Note: the PDK is modified. The flow below ran on IHP SG13G2 with a modified .lib file, in which the cells' delays, pin capacitances and power were randomly rescaled. The results are therefore not those of the original IHP SG13G2. The other PDK files (.lef, .gds, wire RC) are unchanged.

### src/rtl/conv_stream_controller_pkg.sv
// Shared constants for the convolution stream controller: pixel/word geometry
// and the default row width in 32-bit words, plus a counter-width helper.
package conv_stream_controller_pkg;

  localparam int unsigned PIXEL_W           = 8;
  localparam int unsigned WORD_W            = 32;
  localparam int unsigned PIXELS_PER_WORD   = WORD_W / PIXEL_W;
  localparam int unsigned IMG_WIDTH         = 320;
  localparam int unsigned ADDRESSES_PER_ROW = IMG_WIDTH / PIXELS_PER_WORD;

  // Bits needed to hold values 0..max_val (never less than 1).
  function automatic int unsigned cnt_width(input int unsigned max_val);
    return (max_val < 1) ? 1 : $clog2(max_val + 1);
  endfunction

endpackage

### src/rtl/conv_stream_controller_register.sv
// Plain register with asynchronous active-low clear.
// Ports: clk, rst_n, i_d (next value), o_q (registered value).
module conv_stream_controller_register #(
  parameter int unsigned WIDTH = 1
) (
  input  logic             clk,
  input  logic             rst_n,
  input  logic [WIDTH-1:0] i_d,
  output logic [WIDTH-1:0] o_q
);

  always_ff @(posedge clk or negedge rst_n) begin
    if (!rst_n) o_q <= '0;
    else        o_q <= i_d;
  end

endmodule

### src/rtl/conv_stream_controller.sv
// Streams one frame from the source RAM through the convolution datapath and
// writes the results to the destination RAM, then pulses done.
// Ports:
//   clk, rst_n                         clock, async active-low reset
//   start, pause                       frame request, issue stall
//   busy, done                         frame in progress, end-of-frame pulse
//   src_rd_en/src_rd_addr/src_rd_data  source RAM read port (1-cycle latency)
//   conv_clk_en/conv_input_data        datapath enable and input word
//   conv_output_data                   datapath result (valid after an enable)
//   dst_wr_en/dst_wr_addr/dst_wr_data  destination RAM write port
module conv_stream_controller
  import conv_stream_controller_pkg::*;
#(
  parameter int unsigned WORDS_PER_ROW = ADDRESSES_PER_ROW,
  parameter int unsigned ROWS          = 240,
  parameter int unsigned PIPE_LAT      = WORDS_PER_ROW + 1,
  parameter int unsigned ADDR_W        = 16
) (
  input  logic              clk,
  input  logic              rst_n,
  input  logic              start,
  input  logic              pause,
  output logic              busy,
  output logic              done,
  output logic              src_rd_en,
  output logic [ADDR_W-1:0] src_rd_addr,
  input  logic [WORD_W-1:0] src_rd_data,
  output logic              conv_clk_en,
  output logic [WORD_W-1:0] conv_input_data,
  input  logic [WORD_W-1:0] conv_output_data,
  output logic              dst_wr_en,
  output logic [ADDR_W-1:0] dst_wr_addr,
  output logic [WORD_W-1:0] dst_wr_data
);

  localparam int unsigned TOTAL    = WORDS_PER_ROW * ROWS;
  localparam int unsigned FLUSH_N  = PIPE_LAT - 1;
  localparam int unsigned EN_TOTAL = TOTAL + FLUSH_N;
  localparam int unsigned N_W      = cnt_width(EN_TOTAL);
  localparam int unsigned FL_W     = cnt_width(FLUSH_N);

  typedef enum logic [2:0] {S_IDLE, S_READ, S_FLUSH, S_DRAIN, S_DONE} state_t;

  state_t            r_state;
  logic [ADDR_W-1:0] r_rd_cnt;
  logic [FL_W-1:0]   r_fl_cnt;
  logic [N_W-1:0]    r_en_cnt;
  logic              r_busy;
  logic              r_done;
  logic              r_src_rd_en;
  logic [ADDR_W-1:0] r_src_rd_addr;
  logic              r_flush_en;
  logic              r_wr_en;
  logic [ADDR_W-1:0] r_wr_addr;
  logic              w_conv_en;
  logic              w_dly_read;
  logic [N_W-1:0]    w_n_next;

  // Frame sequencer: issues read addresses, then zero flush words, then waits
  // for the final write before pulsing done.
  always_ff @(posedge clk or negedge rst_n) begin
    if (!rst_n) begin
      r_state       <= S_IDLE;
      r_rd_cnt      <= '0;
      r_fl_cnt      <= '0;
      r_busy        <= 1'b0;
      r_done        <= 1'b0;
      r_src_rd_en   <= 1'b0;
      r_src_rd_addr <= '0;
      r_flush_en    <= 1'b0;
    end else begin
      r_src_rd_en <= 1'b0;
      r_flush_en  <= 1'b0;
      r_done      <= 1'b0;
      case (r_state)
        S_IDLE: begin
          if (start) begin
            r_state  <= S_READ;
            r_busy   <= 1'b1;
            r_rd_cnt <= '0;
            r_fl_cnt <= '0;
          end
        end
        S_READ: begin
          if (!pause) begin
            r_src_rd_en   <= 1'b1;
            r_src_rd_addr <= r_rd_cnt;
            r_rd_cnt      <= r_rd_cnt + ADDR_W'(1);
            if (r_rd_cnt == ADDR_W'(TOTAL - 1))
              r_state <= (FLUSH_N == 0) ? S_DRAIN : S_FLUSH;
          end
        end
        S_FLUSH: begin
          if (!pause) begin
            r_flush_en <= 1'b1;
            r_fl_cnt   <= r_fl_cnt + FL_W'(1);
            if (r_fl_cnt == FL_W'(FLUSH_N - 1))
              r_state <= S_DRAIN;
          end
        end
        S_DRAIN: begin
          // In-flight words keep draining even while paused.
          if (r_wr_en && (r_wr_addr == ADDR_W'(TOTAL - 1))) begin
            r_state <= S_DONE;
            r_busy  <= 1'b0;
            r_done  <= 1'b1;
          end
        end
        S_DONE:  r_state <= S_IDLE;
        default: r_state <= S_IDLE;
      endcase
    end
  end

  // Issue strobe delayed one cycle so the enable lines up with RAM read data.
  conv_stream_controller_register #(.WIDTH(2)) u_dly (
    .clk   (clk),
    .rst_n (rst_n),
    .i_d   ({r_src_rd_en | r_flush_en, r_src_rd_en}),
    .o_q   ({w_conv_en, w_dly_read})
  );

  assign w_n_next = r_en_cnt + N_W'(1);

  // Enable counter and write-address generation; the first PIPE_LAT-1
  // enables only fill the datapath and produce no write.
  always_ff @(posedge clk or negedge rst_n) begin
    if (!rst_n) begin
      r_en_cnt  <= '0;
      r_wr_en   <= 1'b0;
      r_wr_addr <= '0;
    end else begin
      r_wr_en <= 1'b0;
      if ((r_state == S_IDLE) && start) begin
        r_en_cnt <= '0;
      end else if (w_conv_en) begin
        r_en_cnt <= w_n_next;
        if (w_n_next >= N_W'(PIPE_LAT)) begin
          r_wr_en   <= 1'b1;
          r_wr_addr <= ADDR_W'(w_n_next - N_W'(PIPE_LAT));
        end
      end
    end
  end

  assign busy        = r_busy;
  assign done        = r_done;
  assign src_rd_en   = r_src_rd_en;
  assign src_rd_addr = r_src_rd_addr;
  assign conv_clk_en = w_conv_en;
  assign dst_wr_en   = r_wr_en;
  assign dst_wr_addr = r_wr_addr;
  // Data buses pass through in the same cycle as their strobe (RAM read data
  // and datapath result are only valid then); masked to zero otherwise.
  assign conv_input_data = w_dly_read ? src_rd_data : '0;
  assign dst_wr_data     = r_wr_en ? conv_output_data : '0;

endmodule

### config.mk
export PLATFORM = ihp-sg13g2
export DESIGN_NAME = conv_stream_controller
export DESIGN_NICKNAME = d
export VERILOG_FILES = /design/src/rtl/conv_stream_controller_pkg.sv /design/src/rtl/conv_stream_controller_register.sv /design/src/rtl/conv_stream_controller.sv
export SDC_FILE = /design/constraint.sdc
export NUM_CORES = 1
export LEC_CHECK = 0
export BUFFER_PORTS_ARGS = -buffer_cell sg13g2_buf_2
export CORE_MARGIN = 35
export CORE_UTILIZATION = 51
export DETAILED_ROUTE_END_ITERATION = 10
export LIB_FILES = /design/modified/sg13g2_stdcell_typ_1p20V_25C.lib
export PLACE_DENSITY = 0.82
export SLEW_MARGIN = 20
export SYNTH_ARGS = -nofsm -noshare
export SYNTH_HDL_FRONTEND = slang
export SYNTH_HIERARCHICAL = 1
export SYNTH_SLANG_ARGS = --single-unit
### constraint.sdc
create_clock -name clk -period 1.5 [get_ports clk]
set_input_delay 0.075 -clock clk [delete_from_list [all_inputs] [get_ports clk]]
set_output_delay 0.075 -clock clk [all_outputs]
set_load 0.005 [all_outputs]
### ihp-sg13g2_excerpts/config.mk
# From ihp-sg13g2/config.mk (excerpt)
# A value set with ?= is a default, which the design's own settings replace.
export DONT_USE_CELLS += \
sg13g2_lgcp_1 \
sg13g2_sighold \
sg13g2_slgcp_1 \
sg13g2_dfrbp_2
export CORE_MARGIN ?= 17.5
export PLACE_DENSITY ?= 0.65
export MIN_ROUTING_LAYER    ?= Metal2
export MAX_ROUTING_LAYER    ?= Metal5
### ihp-sg13g2_excerpts/tech.lef
# From ihp-sg13g2/lef/sg13g2_tech.lef (excerpt)
LAYER Metal2
  TYPE ROUTING ;
  DIRECTION VERTICAL ;
  PITCH 0.48 ;
  WIDTH 0.20 ;
END Metal2
LAYER Metal3
  TYPE ROUTING ;
  DIRECTION HORIZONTAL ;
  PITCH 0.42 ;
  WIDTH 0.20 ;
END Metal3
LAYER Metal4
  TYPE ROUTING ;
  DIRECTION VERTICAL ;
  PITCH 0.48 ;
  WIDTH 0.20 ;
END Metal4
LAYER Metal5
  TYPE ROUTING ;
  DIRECTION HORIZONTAL ;
  PITCH 0.42 ;
  WIDTH 0.20 ;
END Metal5
# From ihp-sg13g2/lef/sg13g2_stdcell.lef (excerpt)
SITE CoreSite
  CLASS CORE ;
  SIZE 0.48 BY 3.78 ;
END CoreSite
### ihp-sg13g2_excerpts/setRC.tcl
# From ihp-sg13g2/setRC.tcl (excerpt)
# Resistance in kohm and capacitance in pF, per um of wire. Final timing uses extracted values instead.
set_layer_rc -layer Metal2 -resistance 2.53519E-03 -capacitance 1.69121E-04
set_layer_rc -layer Metal3 -resistance 1.54329E-03 -capacitance 1.82832E-04
set_layer_rc -layer Metal4 -resistance 6.31424E-04 -capacitance 1.66454E-04
set_layer_rc -layer Metal5 -resistance 6.84051E-04 -capacitance 8.57431E-05
set_wire_rc -signal -resistance 2.07259E-03 -capacitance 1.73072E-04
set_wire_rc -clock -resistance 2.48603E-03 -capacitance 1.44812E-04
### ihp-sg13g2_excerpts/modified/cells.lib
/* modified .lib: these are not the original PDK's values */
/* An excerpt, not the whole library; the values are the modified ones that the flow read. Cells:
   for some kinds of gate, the type with the most total area after synthesis of the first run. It
   also covers part of the worst setup path after synthesis of the first run. Delay tables are given
   for some arcs of that path, cut to the rows and columns near its slews and loads. Of an arc's
   conditions, only those that set its delay on the path are kept. The other tables are samples, cut
   to their first index points. Everything else is left out. */
/* /design/modified/sg13g2_stdcell_typ_1p20V_25C.lib (modified) */
library (sg13g2_stdcell_typ_1p20V_25C) {
  delay_model : table_lookup;
  capacitive_load_unit (1,pf);
  leakage_power_unit : "1pW";
  time_unit : "1ns";
  voltage_unit : "1V";
  nom_voltage : 1.2;
  power_lut_template (POWER_7x7ds1) {
    variable_1 : input_transition_time;
    variable_2 : total_output_net_capacitance;
  }
  lu_table_template (TIMING_DELAY_7x7ds1) {
    variable_1 : input_net_transition;
    variable_2 : total_output_net_capacitance;
  }
  power_lut_template (passive_POWER_7x1ds1) {
    variable_1 : input_transition_time;
  }
  cell (sg13g2_a21oi_1) {
    area : 9.072;
    cell_leakage_power : 119.056;
    pin (Y) {
      direction : "output";
      function : "!((A1*A2)+B1)";
    }
    pin (A1) {
      direction : "input";
      capacitance : 0.00328517;
    }
    pin (A2) {
      direction : "input";
      capacitance : 0.00332394;
    }
    pin (B1) {
      direction : "input";
      capacitance : 0.00313734;
    }
  }
  cell (sg13g2_a221oi_1) {
    area : 14.5152;
    pin (Y) {
      direction : "output";
      function : "!((A1*A2)+(B1*B2)+C1)";
      timing () {
        related_pin : "B1";
        timing_sense : negative_unate;
        timing_type : combinational;
        when : "(A1 * !A2 * B2 * !C1)";
        cell_fall (TIMING_DELAY_7x7ds1) {
          index_1 ("0.0966, 0.174, 0.3294");
          index_2 ("0.001, 0.0234");
          values ( \
            "0.0749181, 0.177381", \
            "0.0943906, 0.213613", \
            "0.121513, 0.271334" \
          );
        }
      }
    }
    pin (A1) {
      direction : "input";
      capacitance : 0.00323354;
    }
    pin (A2) {
      direction : "input";
      capacitance : 0.00327269;
    }
    pin (B1) {
      direction : "input";
      capacitance : 0.00318774;
    }
    pin (B2) {
      direction : "input";
      capacitance : 0.00329244;
    }
    pin (C1) {
      direction : "input";
      capacitance : 0.00311293;
    }
  }
  cell (sg13g2_and2_1) {
    area : 9.072;
    cell_leakage_power : 144.491;
    pin (X) {
      direction : "output";
      function : "(A*B)";
      timing () {
        related_pin : "A";
        timing_sense : positive_unate;
        timing_type : combinational;
        cell_rise (TIMING_DELAY_7x7ds1) {
          index_1 ("0.0186, 0.0966, 0.174");
          index_2 ("0.001, 0.0234, 0.039");
          values ( \
            "0.0729272, 0.14859, 0.196664", \
            "0.108336, 0.18507, 0.233059", \
            "0.131572, 0.209215, 0.257453" \
          );
        }
      }
      internal_power () {
        related_pin : "B";
        rise_power (POWER_7x7ds1) {
          index_1 ("0.0186, 0.0966, 0.174");
          index_2 ("0.001, 0.0234, 0.039");
          values ( \
            "0.0112043, 0.0117813, 0.0117847", \
            "0.0108508, 0.0113673, 0.0115055", \
            "0.0107864, 0.011217, 0.0112668" \
          );
        }
      }
    }
    pin (A) {
      direction : "input";
      capacitance : 0.00282224;
    }
    pin (B) {
      direction : "input";
      capacitance : 0.00281509;
    }
  }
  cell (sg13g2_buf_1) {
    area : 7.2576;
    cell_leakage_power : 101.492;
    pin (X) {
      direction : "output";
      function : "A";
    }
    pin (A) {
      direction : "input";
      capacitance : 0.00174281;
    }
  }
  cell (sg13g2_buf_8) {
    area : 23.5872;
    pin (X) {
      direction : "output";
      function : "A";
      timing () {
        related_pin : "A";
        timing_sense : positive_unate;
        timing_type : combinational;
        cell_rise (TIMING_DELAY_7x7ds1) {
          index_1 ("0.0186, 0.0966");
          index_2 ("0.001, 0.1872");
          values ( \
            "0.0575465, 0.132572", \
            "0.0964889, 0.172726" \
          );
        }
      }
    }
    pin (A) {
      direction : "input";
      capacitance : 0.00659565;
    }
  }
  cell (sg13g2_dfrbpq_1) {
    area : 48.9888;
    cell_leakage_power : 439.044;
    pin (Q) {
      direction : "output";
      function : "IQ";
      timing () {
        related_pin : "CLK";
        timing_sense : non_unate;
        timing_type : rising_edge;
        cell_rise (TIMING_DELAY_7x7ds1) {
          index_1 ("0.0186, 0.0966");
          index_2 ("0.001, 0.0234");
          values ( \
            "0.190701, 0.270298", \
            "0.236537, 0.316836" \
          );
        }
      }
    }
    pin (CLK) {
      direction : "input";
      capacitance : 0.00304665;
      internal_power () {
        rise_power (passive_POWER_7x1ds1) {
          index_1 ("0.0186, 0.0966");
          values ( \
            "0.0190005, 0.0183361" \
          );
        }
      }
    }
    pin (D) {
      direction : "input";
      capacitance : 0.00156158;
    }
    pin (RESET_B) {
      direction : "input";
      capacitance : 0.00559533;
    }
    ff (IQ,IQN) {
      clear : "RESET_B'";
      clocked_on : "CLK";
      next_state : "D";
    }
  }
  cell (sg13g2_inv_1) {
    area : 5.4432;
    cell_leakage_power : 49.1425;
    pin (Y) {
      direction : "output";
      function : "!(A)";
      timing () {
        related_pin : "A";
        timing_sense : negative_unate;
        timing_type : combinational;
        cell_rise (TIMING_DELAY_7x7ds1) {
          index_1 ("0.0186, 0.0966");
          index_2 ("0.001, 0.0234");
          values ( \
            "0.0185082, 0.0764072", \
            "0.0358501, 0.114641" \
          );
        }
      }
    }
    pin (A) {
      direction : "input";
      capacitance : 0.00220794;
    }
  }
  cell (sg13g2_mux2_1) {
    area : 18.144;
    cell_leakage_power : 204.461;
    pin (X) {
      direction : "output";
      function : "(!S*A0)+(S*A1)";
      timing () {
        related_pin : "S";
        timing_sense : negative_unate;
        timing_type : combinational;
        when : "(A0 * !A1)";
        cell_rise (TIMING_DELAY_7x7ds1) {
          index_1 ("0.0186, 0.0966, 0.174");
          index_2 ("0.001, 0.0234, 0.039");
          values ( \
            "0.124807, 0.199588, 0.246766", \
            "0.160772, 0.235666, 0.282858", \
            "0.183139, 0.258004, 0.305112" \
          );
        }
      }
      internal_power () {
        related_pin : "S";
        rise_power (POWER_7x7ds1) {
          index_1 ("0.0186, 0.0966, 0.174");
          index_2 ("0.001, 0.0234, 0.039");
          values ( \
            "0.0084414, 0.00879535, 0.00882093", \
            "0.00835645, 0.00869246, 0.00874677", \
            "0.00832743, 0.0085976, 0.00865489" \
          );
        }
      }
    }
    pin (A0) {
      direction : "input";
      capacitance : 0.00222444;
    }
    pin (A1) {
      direction : "input";
      capacitance : 0.00230769;
    }
    pin (S) {
      direction : "input";
      capacitance : 0.00404025;
    }
  }
  cell (sg13g2_nand2_1) {
    area : 7.2576;
    cell_leakage_power : 54.4346;
    pin (Y) {
      direction : "output";
      function : "!(A*B)";
    }
    pin (A) {
      direction : "input";
      capacitance : 0.00337654;
    }
    pin (B) {
      direction : "input";
      capacitance : 0.0034844;
    }
  }
  cell (sg13g2_nand4_1) {
    area : 10.8864;
    pin (Y) {
      direction : "output";
      function : "!(A*B*C*D)";
      timing () {
        related_pin : "D";
        timing_sense : negative_unate;
        timing_type : combinational;
        cell_fall (TIMING_DELAY_7x7ds1) {
          index_1 ("0.0186, 0.0966");
          index_2 ("0.001, 0.0234");
          values ( \
            "0.0680242, 0.21393", \
            "0.0892111, 0.237788" \
          );
        }
      }
    }
    pin (A) {
      direction : "input";
      capacitance : 0.00335911;
    }
    pin (B) {
      direction : "input";
      capacitance : 0.0035221;
    }
    pin (C) {
      direction : "input";
      capacitance : 0.00354401;
    }
    pin (D) {
      direction : "input";
      capacitance : 0.00350923;
    }
  }
  cell (sg13g2_nor2_1) {
    area : 7.2576;
    cell_leakage_power : 120.239;
    pin (Y) {
      direction : "output";
      function : "!(A+B)";
    }
    pin (A) {
      direction : "input";
      capacitance : 0.00258458;
    }
    pin (B) {
      direction : "input";
      capacitance : 0.0024812;
    }
  }
  cell (sg13g2_nor4_2) {
    area : 21.7728;
    pin (Y) {
      direction : "output";
      function : "!(A+B+C+D)";
      timing () {
        related_pin : "A";
        timing_sense : negative_unate;
        timing_type : combinational;
        cell_rise (TIMING_DELAY_7x7ds1) {
          index_1 ("0.0966, 0.174, 0.3294");
          index_2 ("0.001, 0.0468");
          values ( \
            "0.125727, 0.37915", \
            "0.141049, 0.397122", \
            "0.161862, 0.428696" \
          );
        }
      }
    }
    pin (A) {
      direction : "input";
      capacitance : 0.00489505;
    }
    pin (B) {
      direction : "input";
      capacitance : 0.00485959;
    }
    pin (C) {
      direction : "input";
      capacitance : 0.00482125;
    }
    pin (D) {
      direction : "input";
      capacitance : 0.00470387;
    }
  }
  cell (sg13g2_o21ai_1) {
    area : 9.072;
    cell_leakage_power : 170.964;
    pin (Y) {
      direction : "output";
      function : "!((A1+A2)*B1)";
      timing () {
        related_pin : "A1";
        timing_sense : negative_unate;
        timing_type : combinational;
        cell_rise (TIMING_DELAY_7x7ds1) {
          index_1 ("0.0186, 0.0966");
          index_2 ("0.001, 0.0234");
          values ( \
            "0.0541416, 0.181138", \
            "0.0772321, 0.207386" \
          );
        }
      }
    }
    pin (A1) {
      direction : "input";
      capacitance : 0.00384357;
    }
    pin (A2) {
      direction : "input";
      capacitance : 0.00380828;
    }
    pin (B1) {
      direction : "input";
      capacitance : 0.00365898;
    }
  }
  cell (sg13g2_or2_1) {
    area : 9.072;
    cell_leakage_power : 129.831;
    pin (X) {
      direction : "output";
      function : "(A+B)";
      timing () {
        related_pin : "A";
        timing_sense : positive_unate;
        timing_type : combinational;
        cell_rise (TIMING_DELAY_7x7ds1) {
          index_1 ("0.0186, 0.0966");
          index_2 ("0.001, 0.0234, 0.039");
          values ( \
            "0.059185, 0.128458, 0.174063", \
            "0.0982069, 0.168029, 0.21369" \
          );
        }
      }
    }
    pin (A) {
      direction : "input";
      capacitance : 0.00264156;
    }
    pin (B) {
      direction : "input";
      capacitance : 0.00245792;
    }
  }
  cell (sg13g2_xor2_1) {
    area : 14.5152;
    cell_leakage_power : 201.451;
    pin (X) {
      direction : "output";
      function : "(A^B)";
      timing () {
        related_pin : "A";
        timing_sense : non_unate;
        timing_type : combinational;
        cell_rise (TIMING_DELAY_7x7ds1) {
          index_1 ("0.0186, 0.0966");
          index_2 ("0.001, 0.0234, 0.039");
          values ( \
            "0.0510918, 0.16588, 0.244499", \
            "0.0759855, 0.194677, 0.273551" \
          );
        }
      }
    }
    pin (A) {
      direction : "input";
      capacitance : 0.00666451;
    }
    pin (B) {
      direction : "input";
      capacitance : 0.00595731;
    }
  }
}
The following results are with the modified .lib, not the original.
# Cells and area after synthesis of the first run, for the excerpt's cell types
# cell_type n total_area_um2
set synth_cells_by_type {}
lappend synth_cells_by_type {dfrbpq_1 80 3919.1}
lappend synth_cells_by_type {and2_1 68 616.9}
lappend synth_cells_by_type {mux2_1 20 362.9}
lappend synth_cells_by_type {nor2_1 50 362.9}
lappend synth_cells_by_type {xor2_1 20 290.3}
lappend synth_cells_by_type {buf_1 36 261.3}
lappend synth_cells_by_type {o21ai_1 24 217.7}
lappend synth_cells_by_type {nand2_1 22 159.7}
lappend synth_cells_by_type {nand4_1 13 141.5}
lappend synth_cells_by_type {a21oi_1 13 117.9}
lappend synth_cells_by_type {inv_1 14 76.2}
lappend synth_cells_by_type {buf_8 2 47.2}
lappend synth_cells_by_type {or2_1 5 45.4}
lappend synth_cells_by_type {nor4_2 2 43.5}
lappend synth_cells_by_type {a221oi_1 2 29.0}
lappend synth_cells_by_type {{other types (12)} 86 929.0}
lappend synth_cells_by_type {total 457 7620.5}

# Cell delays on the worst setup path before layout of the first run
# No wires, ideal clock.
dict set report synth_launch {
  path_type {register -> register}
  launch_clk_at_ns 0.0000
}
# cell_type arc edges input_slew_ns fanout load_cap_pF cell_delay_ns out_arrival_ns
set synth_path_arcs {}
lappend synth_path_arcs {dfrbpq_1 {CLK -> Q} {rise -> rise} 0.0000 1 0.0067 0.2000 0.2000}
lappend synth_path_arcs {buf_8 {A -> X} {rise -> rise} 0.0476 5 0.0185 0.0792 0.2792}
lappend synth_path_arcs {nand4_1 {D -> Y} {rise -> fall} 0.0249 5 0.0151 0.1620 0.4412}
lappend synth_path_arcs {nor4_2 {A -> Y} {fall -> rise} 0.1650 6 0.0210 0.2507 0.6919}
lappend synth_path_arcs {a221oi_1 {B1 -> Y} {rise -> fall} 0.2190 2 0.0047 0.1235 0.8154}
lappend synth_path_arcs {buf_4 {A -> X} {fall -> fall} 0.0989 10 0.0369 0.1296 0.9450}
lappend synth_path_arcs {mux2_1 {S -> X} {fall -> rise} 0.0459 1 0.0016 0.1392 1.0842}
dict set report synth_capture {
  arrival_time_ns 1.0842
  required_time_ns 1.3542
  setup_slack_ns 0.2699
}

The following results are with the modified .lib, not the original.
==> flow_summary.json, run 1 <==
{
  "status": "complete, but fails checks",
  "cts_tree": "built",
  "groute.usage.overall": 0.0696,
  "syn_to_final_growth_pct": 25.5,
  "critPathKind": "reg -> reg",
  "synth_area_mm2": 0.00762,
  "cts.sinks": 80,
  "portBuffers": 168,
  "ys_seq_area_frac": 0.514,
  "min_period_ns": 1.34,
  "htreeDepth": 4,
  "dp_hpwl_um": 17000,
  "fin_setup_tns_ns": 0,
  "violations": "fanout limit",
  "crit_path_max_fanout": 7,
  "synth.yosys.warnings": 4,
  "ant_nets": 0,
  "regToRegSetupSlack_ns": 0.16,
  "layout_commonest_cell": "buf_2",
  "ys_ff_latch": 80,
  "io_pins": 169,
  "avgSynthCellArea_um2": 16.7,
  "synth.distinct_cells": 27,
  "mostFrequentLayoutCells": "171 x buf_2, 80 x dfrbpq_1, 68 x and2_1",
  "grt_max_degree": 17,
  "drc": 0,
  "initial_utilization": 0.533,
  "cts.clk_slew.worst_paths_ns": 0.03,
  "worstMarginPinSlew_ns": 0.351,
  "rsz0062_at_grt": "false",
  "post-route-period-util": 0.896,
  "clock_skew_ns": 0.00754,
  "vias": 3679,
  "layout-drive-gt1-share": 0.291,
  "power.leakage_nw": 286,
  "crit_chain": "nand4_1 -> nor4_2 -> a221oi_1 -> buf_2 -> mux2_1",
  "grt-ovfl-total": 0,
  "cp.required_ns": 1.67,
  "cts_buffers": 17,
  "peakVddDrop_v": 0.00891,
  "grt_pass1_wl_um": 28000,
  "drt-total-wl_um": 19900,
  "cts-resized-gates": 0,
  "powerDensity_mw_per_mm2": 888,
  "multiInputGateArea_mm2": 0.00323,
  "place_congestion": 0.661,
  "cts_setup_buffers": 0,
  "die_x_um": 192,
  "via_per_inst": 5.63,
  "hp-class": "in -> reg",
  "setup_viol_count_final": 0,
  "dominantRegCellSynth": "dfrbpq_1",
  "start_kind": "flip-flop",
  "tap_cells": 0,
  "cp.arrival_ns": 1.51,
  "worstSetupEndpointType": "flip-flop",
  "grt_pass1_vias": 3729,
  "seq_area_mm2": 0.00392,
  "fmax_mhz": 744,
  "syn_nets": 525,
  "die_h_um": 192,
  "drt_iter0_markers": 196,
  "drtPass1Iterations": 4,
  "drv_slew": 0,
  "std_cell_rows": 31,
  "critPathMaxStageDelay_ns": 0.31,
  "maxCapViolCount": 0,
  "fillers": 704,
  "crit_slowest_cell": "dfrbpq_1",
  "hold_violations": 0,
  "core_area_mm2": 0.0143,
  "fin_total_pwr_mw": 8.49,
  "postCtsHoldBufs": 0,
  "netlist_instances": 457,
  "drv_fanout": 1,
  "clk_path_buf_depth": 2,
  "wire_per_inst_um": 30.5,
  "cts_root_buffer": "buf_4",
  "diodes": 0,
  "dieArea_mm2": 0.0370,
  "clkLatencyLatePin_ns": 0.32,
  "slew_headroom": 0.860,
  "nNetsFinal": 723,
  "antenna_found_initial": 0
}
-- per-layer routing --
layer   wire length (um)  global-route usage  vias up
Metal1                 -                   -     1954
Metal2              8630               0.147     1676
Metal3             11100               0.132       49
Metal4               223                   0        0
Metal5                 0                   0        -
-- final timing paths --
path / depth (start not counted) / from / to
min: 4 / pause / r_flush_en
max: 5 / r_en_cnt[7] / dst_wr_addr[6]
max in group asynchronous: 3 / rst_n / src_rd_addr[15]
min in group asynchronous: 1 / rst_n / r_en_cnt[12]
max reg2reg: 5 / r_en_cnt[7] / dst_wr_addr[6]
min reg2reg: 0 / src_rd_en / u_dly/o_q[0]
-- synth_stat cells, drive strengths merged (9+ instances only) --
cell    number  area (um^2)
a21oi       13          118
and2        68          617
buf         46          392
dfrbpq      80         3920
inv         14         76.2
mux2        20          363
nand2       22          160
nand3       17          154
nand4       13          142
nor2        50          363
nor2b        9         81.6
nor3         9         81.6
nor4        12          152
o21ai       24          218
xnor2       14          203
xor2        20          290
-- worst max-delay path, delay by kind of cell, from the launching register on --
| kind | cells | cell delay (ns) |
|---|---|---|
| DFF | 1 | 0.31 |
| and+or+nand+nor | 2 | 0.39 |
| AOI/OAI and AO/OA | 1 | 0.16 |
| muxes | 1 | 0.17 |
| buffers and inverters | 1 | 0.17 |
-- power by group --
| group | internal, mW | switching, mW | total [mW] |
|---|---|---|---|
| Combinational | 0.572 | 0.490 | 1.06 |
| Clock | 0.808 | 0.500 | 1.31 |
| Sequential | 5.87 | 0.253 | 6.12 |
| Total | 7.25 | 1.24 | 8.49 |
-- stage by stage --
step	setup WS, ns	std cells	hold WS, ns	instance area (um^2)	util
final	0.155	653	0.0411	9560	0.669
after global routing	0.0576	653	0.0173	9560	0.669
after CTS	0.0562	649	0.0291	9530	0.667
after detailed placement	0.0681	632	0.295	9140	0.640
after global placement	0.118	632	0.286	9140	0.640
after floorplan	0.270	457	0.193	7620	-
-- cell type report --
class                           instances  area share
Clock buffer                           17      0.0410
Inverter                               14     0.00797
Multi-Input combinational cell        317       0.338
Sequential cell                        80       0.410
Timing Repair Buffer                  225       0.203
-- registers in the layout (all words and copies together) (netlist names), 2 cells and up --
name         count
dst_wr_addr     16
r_rd_cnt        16
src_rd_addr     16
r_en_cnt        15
r_fl_cnt         7
r_state          3
u_dly/o_q        2
-- cell families after synthesis --
group           Yosys count  share of synthesized area
xor+xnor                 34                     0.0648
mux                      20                     0.0476
compound gates           43                     0.0545
simple gates            220                      0.257
flops                    80                      0.514
buf+inv                  60                     0.0614
Power figures use the tool's default switching activity.
==> inputs of run 2 (changes only) <==
--- a/config.mk
+++ b/config.mk
@@ -7,10 +7,10 @@
 export LEC_CHECK = 0
 export BUFFER_PORTS_ARGS = -buffer_cell sg13g2_buf_2
 export CORE_MARGIN = 35
-export CORE_UTILIZATION = 51
+export CORE_UTILIZATION = 55
 export DETAILED_ROUTE_END_ITERATION = 10
 export LIB_FILES = /design/modified/sg13g2_stdcell_typ_1p20V_25C.lib
-export PLACE_DENSITY = 0.82
+export PLACE_DENSITY = 0.88
 export SLEW_MARGIN = 20
 export SYNTH_ARGS = -nofsm -noshare
 export SYNTH_HDL_FRONTEND = slang
==> constraint.sdc (replaced) <==
create_clock -name clk -period 1.6 [get_ports clk]
set_input_delay 0.08 -clock clk [delete_from_list [all_inputs] [get_ports clk]]
set_output_delay 0.08 -clock clk [all_outputs]
set_load 0.005 [all_outputs]
The following results are with the modified .lib, not the original.
==> flow_summary.json, run 2 (synthesis gave the netlist of run 1 again) <==
{
  "fin_setup_tns_ns": 0,
  "rsz0062_at_grt": "false",
  "stdcell_count": 640,
  "core_area_mm2": 0.0133,
  "drt_iter0_markers": 188,
  "status": "complete, but fails checks",
  "die_x_um": 188,
  "crit_chain": "nand4_1 -> nor4_2 -> a221oi_1 -> buf_2 -> mux2_1",
  "grt_pass1_wl_um": 29100,
  "peakVddDrop_v": 0.0141,
  "place_congestion": 0.659,
  "die_h_um": 188,
  "cp.required_ns": 1.76,
  "post-route-period-util": 0.891,
  "crit_slowest_cell": "dfrbpq_1",
  "swShare": 0.146,
  "nNetsFinal": 710,
  "initial_utilization": 0.571,
  "combPwrFrac": 0.119,
  "crit_path_max_fanout": 6,
  "holdWs_ns": 0.0315,
  "worstMarginPinSlew_ns": 0.340,
  "syn_to_final_growth_pct": 24.2,
  "hp-class": "in -> reg",
  "p_sw_mw": 1.16,
  "placed_cell_area_mm2": 0.00908,
  "clk_path_buf_depth": 2,
  "wire_per_inst_um": 31.3,
  "maxCapViolCount": 0,
  "cts_tree": "built",
  "drtPass1Iterations": 4,
  "mostFrequentLayoutCells": "170 x buf_2, 80 x dfrbpq_1, 68 x and2_1",
  "fmax_mhz": 701,
  "dp_hpwl_um": 16900,
  "regToRegSetupSlack_ns": 0.17,
  "seq_power_share": 0.725,
  "final_cell_area_mm2": 0.00947,
  "dp_cells": 623,
  "portBuffers": 168,
  "dieArea_mm2": 0.0352,
  "tap_cells": 0,
  "drt-total-wl_um": 20000,
  "min_period_ns": 1.43,
  "ant_nets": 0,
  "hold_violations": 0,
  "postCtsHoldBufs": 0,
  "diodes": 0,
  "grt_max_degree": 17,
  "setup_viol_count_final": 0,
  "cts_root_buffer": "buf_4",
  "path_depth": 5,
  "pre_cts_slack_ns": 0.234,
  "layout_commonest_cell": "buf_2",
  "cts-resized-gates": 0,
  "via_per_inst": 5.87,
  "path_buf_inv": 1,
  "cts.clk_slew.worst_paths_ns": 0.03,
  "layout-drive-gt1-share": 0.295,
  "r2r_cells": 5,
  "io_pins": 169,
  "worstSetupEndpointType": "flip-flop",
  "cts_buffers": 17,
  "grt_pass1_vias": 3760,
  "p_clk_frac": 0.155,
  "clkLatencyLatePin_ns": 0.31,
  "reg2reg_from": "r_en_cnt[5]",
  "cts_setup_buffers": 0,
  "r2r-end": "dst_wr_addr[4]",
  "drc": 0,
  "std_cell_rows": 30,
  "critPathMaxStageDelay_ns": 0.31,
  "fin_total_pwr_mw": 7.94,
  "critPathKind": "reg -> reg",
  "crit_path_start": "r_en_cnt[5]",
  "antenna_found_initial": 0,
  "drv_slew": 0,
  "htreeDepth": 4,
  "fin_ws_ns": 0.174,
  "grt-ovfl-total": 0,
  "final_core_util": 0.710,
  "crit_end": "dst_wr_addr[4]",
  "critPathTopFamily": "simple AND/OR/NAND/NOR gates",
  "drv_fanout": 1,
  "violations": "fanout limit",
  "internal_power_mw": 6.78,
  "cp.arrival_ns": 1.59,
  "clock_skew_ns": 0.00379,
  "power.leakage_nw": 252,
  "vias": 3759,
  "start_kind": "flip-flop",
  "groute.usage.overall": 0.0740,
  "cts.sinks": 80,
  "powerDensity_mw_per_mm2": 839,
  "slew_headroom": 0.864
}
==> run 2: cell count changes in the layout (fill, tap and decap cells not counted), sizes merged <==
| cell | delta |
|---|---|
| buf | -13 |
==> run 2: worst min path at each step <==
stage / depth (start not counted) / endpoint / slack [ns] / start
5_1_grt: 1 / dst_wr_addr[9] / 0.02 / rst_n
3_5_place_dp: 0 / u_dly/o_q[0] / 0.30 / src_rd_en
2_1_floorplan: 0 / busy / 0.20 / rst_n
4_1_cts: 4 / r_flush_en / 0.02 / pause
3_3_place_gp: 0 / u_dly/o_q[0] / 0.29 / src_rd_en
6_report: 4 / r_flush_en / 0.03 / pause
==> run 2: layout make-up <==
cell class	count	area (um^2)
clock buffer	17	392
fill	610	3870
inverter	14	76.2
multi-input combinational	317	3230
sequential	80	3920
timing repair buffer	212	1850
==> run 2: power groups by stage <==
stage,Clock (mW),Sequential (mW),Combinational [mW]
after floorplan,0,5.67,0.723
after global placement,0,5.78,0.914
after detailed placement,0,5.80,0.944
after CTS,1.25,5.76,0.957
after global routing,1.32,5.79,1.04
final,1.23,5.76,0.949
==> run 2: per-layer routing <==
| layer | wire length, um | up-vias | part of all wire | GRT usage |
|---|---|---|---|---|
| Metal1 | - | 1924 | - | - |
| Metal3 | 11000 | 72 | 0.55 | 0.143 |
| Metal2 | 8630 | 1759 | 0.43 | 0.154 |
| Metal5 | 52 | - | 0.0026 | 0 |
| Metal4 | 285 | 4 | 0.014 | 0 |
==> run 2: worst register-to-register path: cells and delay by family (launching register included) <==
kind                   cells  stage delay (ns)
and+or+nand+nor            2             0.46
DFF                        1             0.31
AOI/OAI and AO/OA          1             0.20
buffers and inverters      1             0.16
muxes                      1             0.15
==> inputs of run 3 (changes only) <==
--- a/config.mk
+++ b/config.mk
@@ -10,9 +10,8 @@
 export CORE_UTILIZATION = 55
 export DETAILED_ROUTE_END_ITERATION = 10
 export LIB_FILES = /design/modified/sg13g2_stdcell_typ_1p20V_25C.lib
-export PLACE_DENSITY = 0.88
+export PLACE_DENSITY = 0.87
 export SLEW_MARGIN = 20
 export SYNTH_ARGS = -nofsm -noshare
 export SYNTH_HDL_FRONTEND = slang
-export SYNTH_HIERARCHICAL = 1
 export SYNTH_SLANG_ARGS = --single-unit
The following results are with the modified .lib, not the original.
==> flow_summary.json, run 3 <==
{
  "crit_path_max_fanout": 6,
  "stdcell_count": 623,
  "avgSynthCellArea_um2": 17.6,
  "via_per_inst": 5.74,
  "slew_headroom": 0.876,
  "hold_violations": 0,
  "maxCapViolCount": 0,
  "powerDensity_mw_per_mm2": 640,
  "p_clk_frac": 0.204,
  "critPathKind": "reg -> reg",
  "clkLatencyLatePin_ns": 0.31,
  "yosysMostFrequentCell": "dfrbpq_1",
  "reg2reg_from": "r_en_cnt[7]",
  "fin_ws_ns": 0.105,
  "netlist_instances": 438,
  "grt_max_degree": 17,
  "seq_power_share": 0.772,
  "portBuffers": 168,
  "synth_area_mm2": 0.00772,
  "nNetsFinal": 693,
  "fillers": 604,
  "ys_ff_latch": 80,
  "dieArea_mm2": 0.0355,
  "drt-total-wl_um": 19000,
  "min_period_ns": 1.49,
  "power.leakage_nw": 256,
  "die_x_um": 188,
  "grt_pass1_wl_um": 27500,
  "start_kind": "flip-flop",
  "layout_commonest_cell": "buf_2",
  "cts_buffers": 17,
  "cts.clk_slew.worst_paths_ns": 0.03,
  "grt-ovfl-total": 0,
  "clk_path_buf_depth": 2,
  "fmax_mhz": 669,
  "setup_viol_count_final": 0,
  "wl_metal4_um": 506,
  "cp.arrival_ns": 1.66,
  "dominantRegCellSynth": "dfrbpq_1",
  "synth.yosys.warnings": 1,
  "metal3_length_um": 10000,
  "drv_fanout": 1,
  "dp_hpwl_um": 16200,
  "mostFrequentLayoutCells": "168 x buf_2, 80 x dfrbpq_1, 68 x and2_1",
  "clock_skew_ns": 0.00495,
  "cts_setup_buffers": 0,
  "final_core_util": 0.704,
  "hp-class": "in -> reg",
  "ys_seq_area_frac": 0.508,
  "worstMarginPinSlew_ns": 0.312,
  "pre_cts_slack_ns": 0.130,
  "wl_metal2_um": 8410,
  "post-route-period-util": 0.934,
  "regToRegSetupSlack_ns": 0.11,
  "crit_end": "dst_wr_addr[2]",
  "cts_root_buffer": "buf_4",
  "syn_nets": 506,
  "holdWs_ns": 0.262,
  "seq_area_mm2": 0.00392,
  "layout-drive-gt1-share": 0.316,
  "r2r-end": "dst_wr_addr[2]",
  "fin_total_pwr_mw": 6.03,
  "synth_top_area_frac": 0.508,
  "synth_area_leaders": "dfrbpq_1 51%, and2_1 8.0%, mux2_1 4.7%, xor2_1 3.8%, nor2_1 3.7%",
  "antenna_found_initial": 0,
  "ant_nets": 0,
  "htreeDepth": 4,
  "combPwrFrac": 0.024,
  "synth.distinct_cells": 35,
  "synth_common_cells": "80 x dfrbpq_1, 68 x and2_1, 39 x nor2_1",
  "p_sw_mw": 0.564,
  "diodes": 0,
  "cts.sinks": 80,
  "fin_setup_tns_ns": 0,
  "initial_utilization": 0.576,
  "final_cell_area_mm2": 0.00943,
  "synth_top_area_cell": "dfrbpq_1",
  "internal_power_mw": 5.47,
  "drc": 0,
  "place_congestion": 0.636,
  "cp.required_ns": 1.77,
  "worstSetupEndpointType": "flip-flop",
  "tap_cells": 0,
  "wire_per_inst_um": 30.5,
  "die_h_um": 188,
  "io_pins": 169,
  "rsz0062_at_grt": "false",
  "syn_to_final_growth_pct": 22.1,
  "status": "complete, but fails checks",
  "cts-resized-gates": 0,
  "swShare": 0.0935,
  "drt_iter0_markers": 178,
  "dp_cells": 604,
  "drtPass1Iterations": 4,
  "cts_tree": "built",
  "vias": 3577,
  "drv_slew": 0,
  "multiInputGateArea_mm2": 0.00318,
  "grt_pass1_vias": 3500,
  "r2r_cells": 6,
  "std_cell_rows": 30,
  "peakVddDrop_v": 0.00775,
  "placed_cell_area_mm2": 0.00900,
  "crit_path_start": "r_en_cnt[7]",
  "groute.usage.overall": 0.0702,
  "violations": "fanout limit",
  "core_area_mm2": 0.0134
}
## run 3: cell types whose count changed after synthesis, moves of 5 or more
cell     before  now
nor2_1       50   39
nor2b_1       9    4
mux2_2        0    5
nand2_1      22   28
o21ai_1      24   18
buf_1        36   20
a21oi_1      13    7
buf_8         2   10
## run 3: per-layer routing
metal / global-route usage / share of wire
Metal2: 0.150 / 0.44
Metal3: 0.132 / 0.53
Metal4: 0 / 0.027
Metal5: 0 / 0.00079
## run 3: final cells by class
class                           count  share of cell area
Timing Repair Buffer              209               0.195
Inverter                           17             0.00982
Multi-Input combinational cell    300               0.338
Sequential cell                    80               0.416
Clock buffer                       17              0.0416
## run 3: timing repair
item                                    in CTS  in global routing
hold endpoints to repair                     1                  3
endpoints found under the setup margin       0                  0
hold buffers                                 1                  1
## run 3: worst min-delay path by stage
stage | from | endpoint | cells past startpoint
detailed placement | src_rd_en | u_dly.o_q[0] | 0
global route | start | r_fl_cnt[1] | 5
CTS | rst_n | r_rd_cnt[0] | 1
floorplan | rst_n | busy | 0
finish | start | r_fl_cnt[1] | 5
global placement | src_rd_en | u_dly.o_q[0] | 0
## run 3: kinds of logic after synthesis
group,Yosys count,share of synthesized area
multiplexers,25,0.0600
AO/OA/AOI/OAI,31,0.0390
AND/OR/NAND/NOR,209,0.248
buffers and inverters,58,0.0797
flip-flops,80,0.508
XOR/XNOR,35,0.0658
## run 3: critical path: stages, from the launching register on
cell	delay, ns
dfrbpq_1	0.31
nand4_1	0.23
nor4_2	0.28
nand2_2	0.10
nand2b_2	0.07
buf_1	0.14
mux2_2	0.22
## run 3: power by group through the flow
stage	registers, mW	clock network [mW]	logic (mW)
2_1_floorplan	4.69	0	0.0777
3_3_place_gp	4.70	0	0.139
3_5_place_dp	4.70	0	0.144
4_1_cts	4.65	1.25	0.147
5_1_grt	4.65	1.32	0.162
6_report	4.65	1.23	0.147
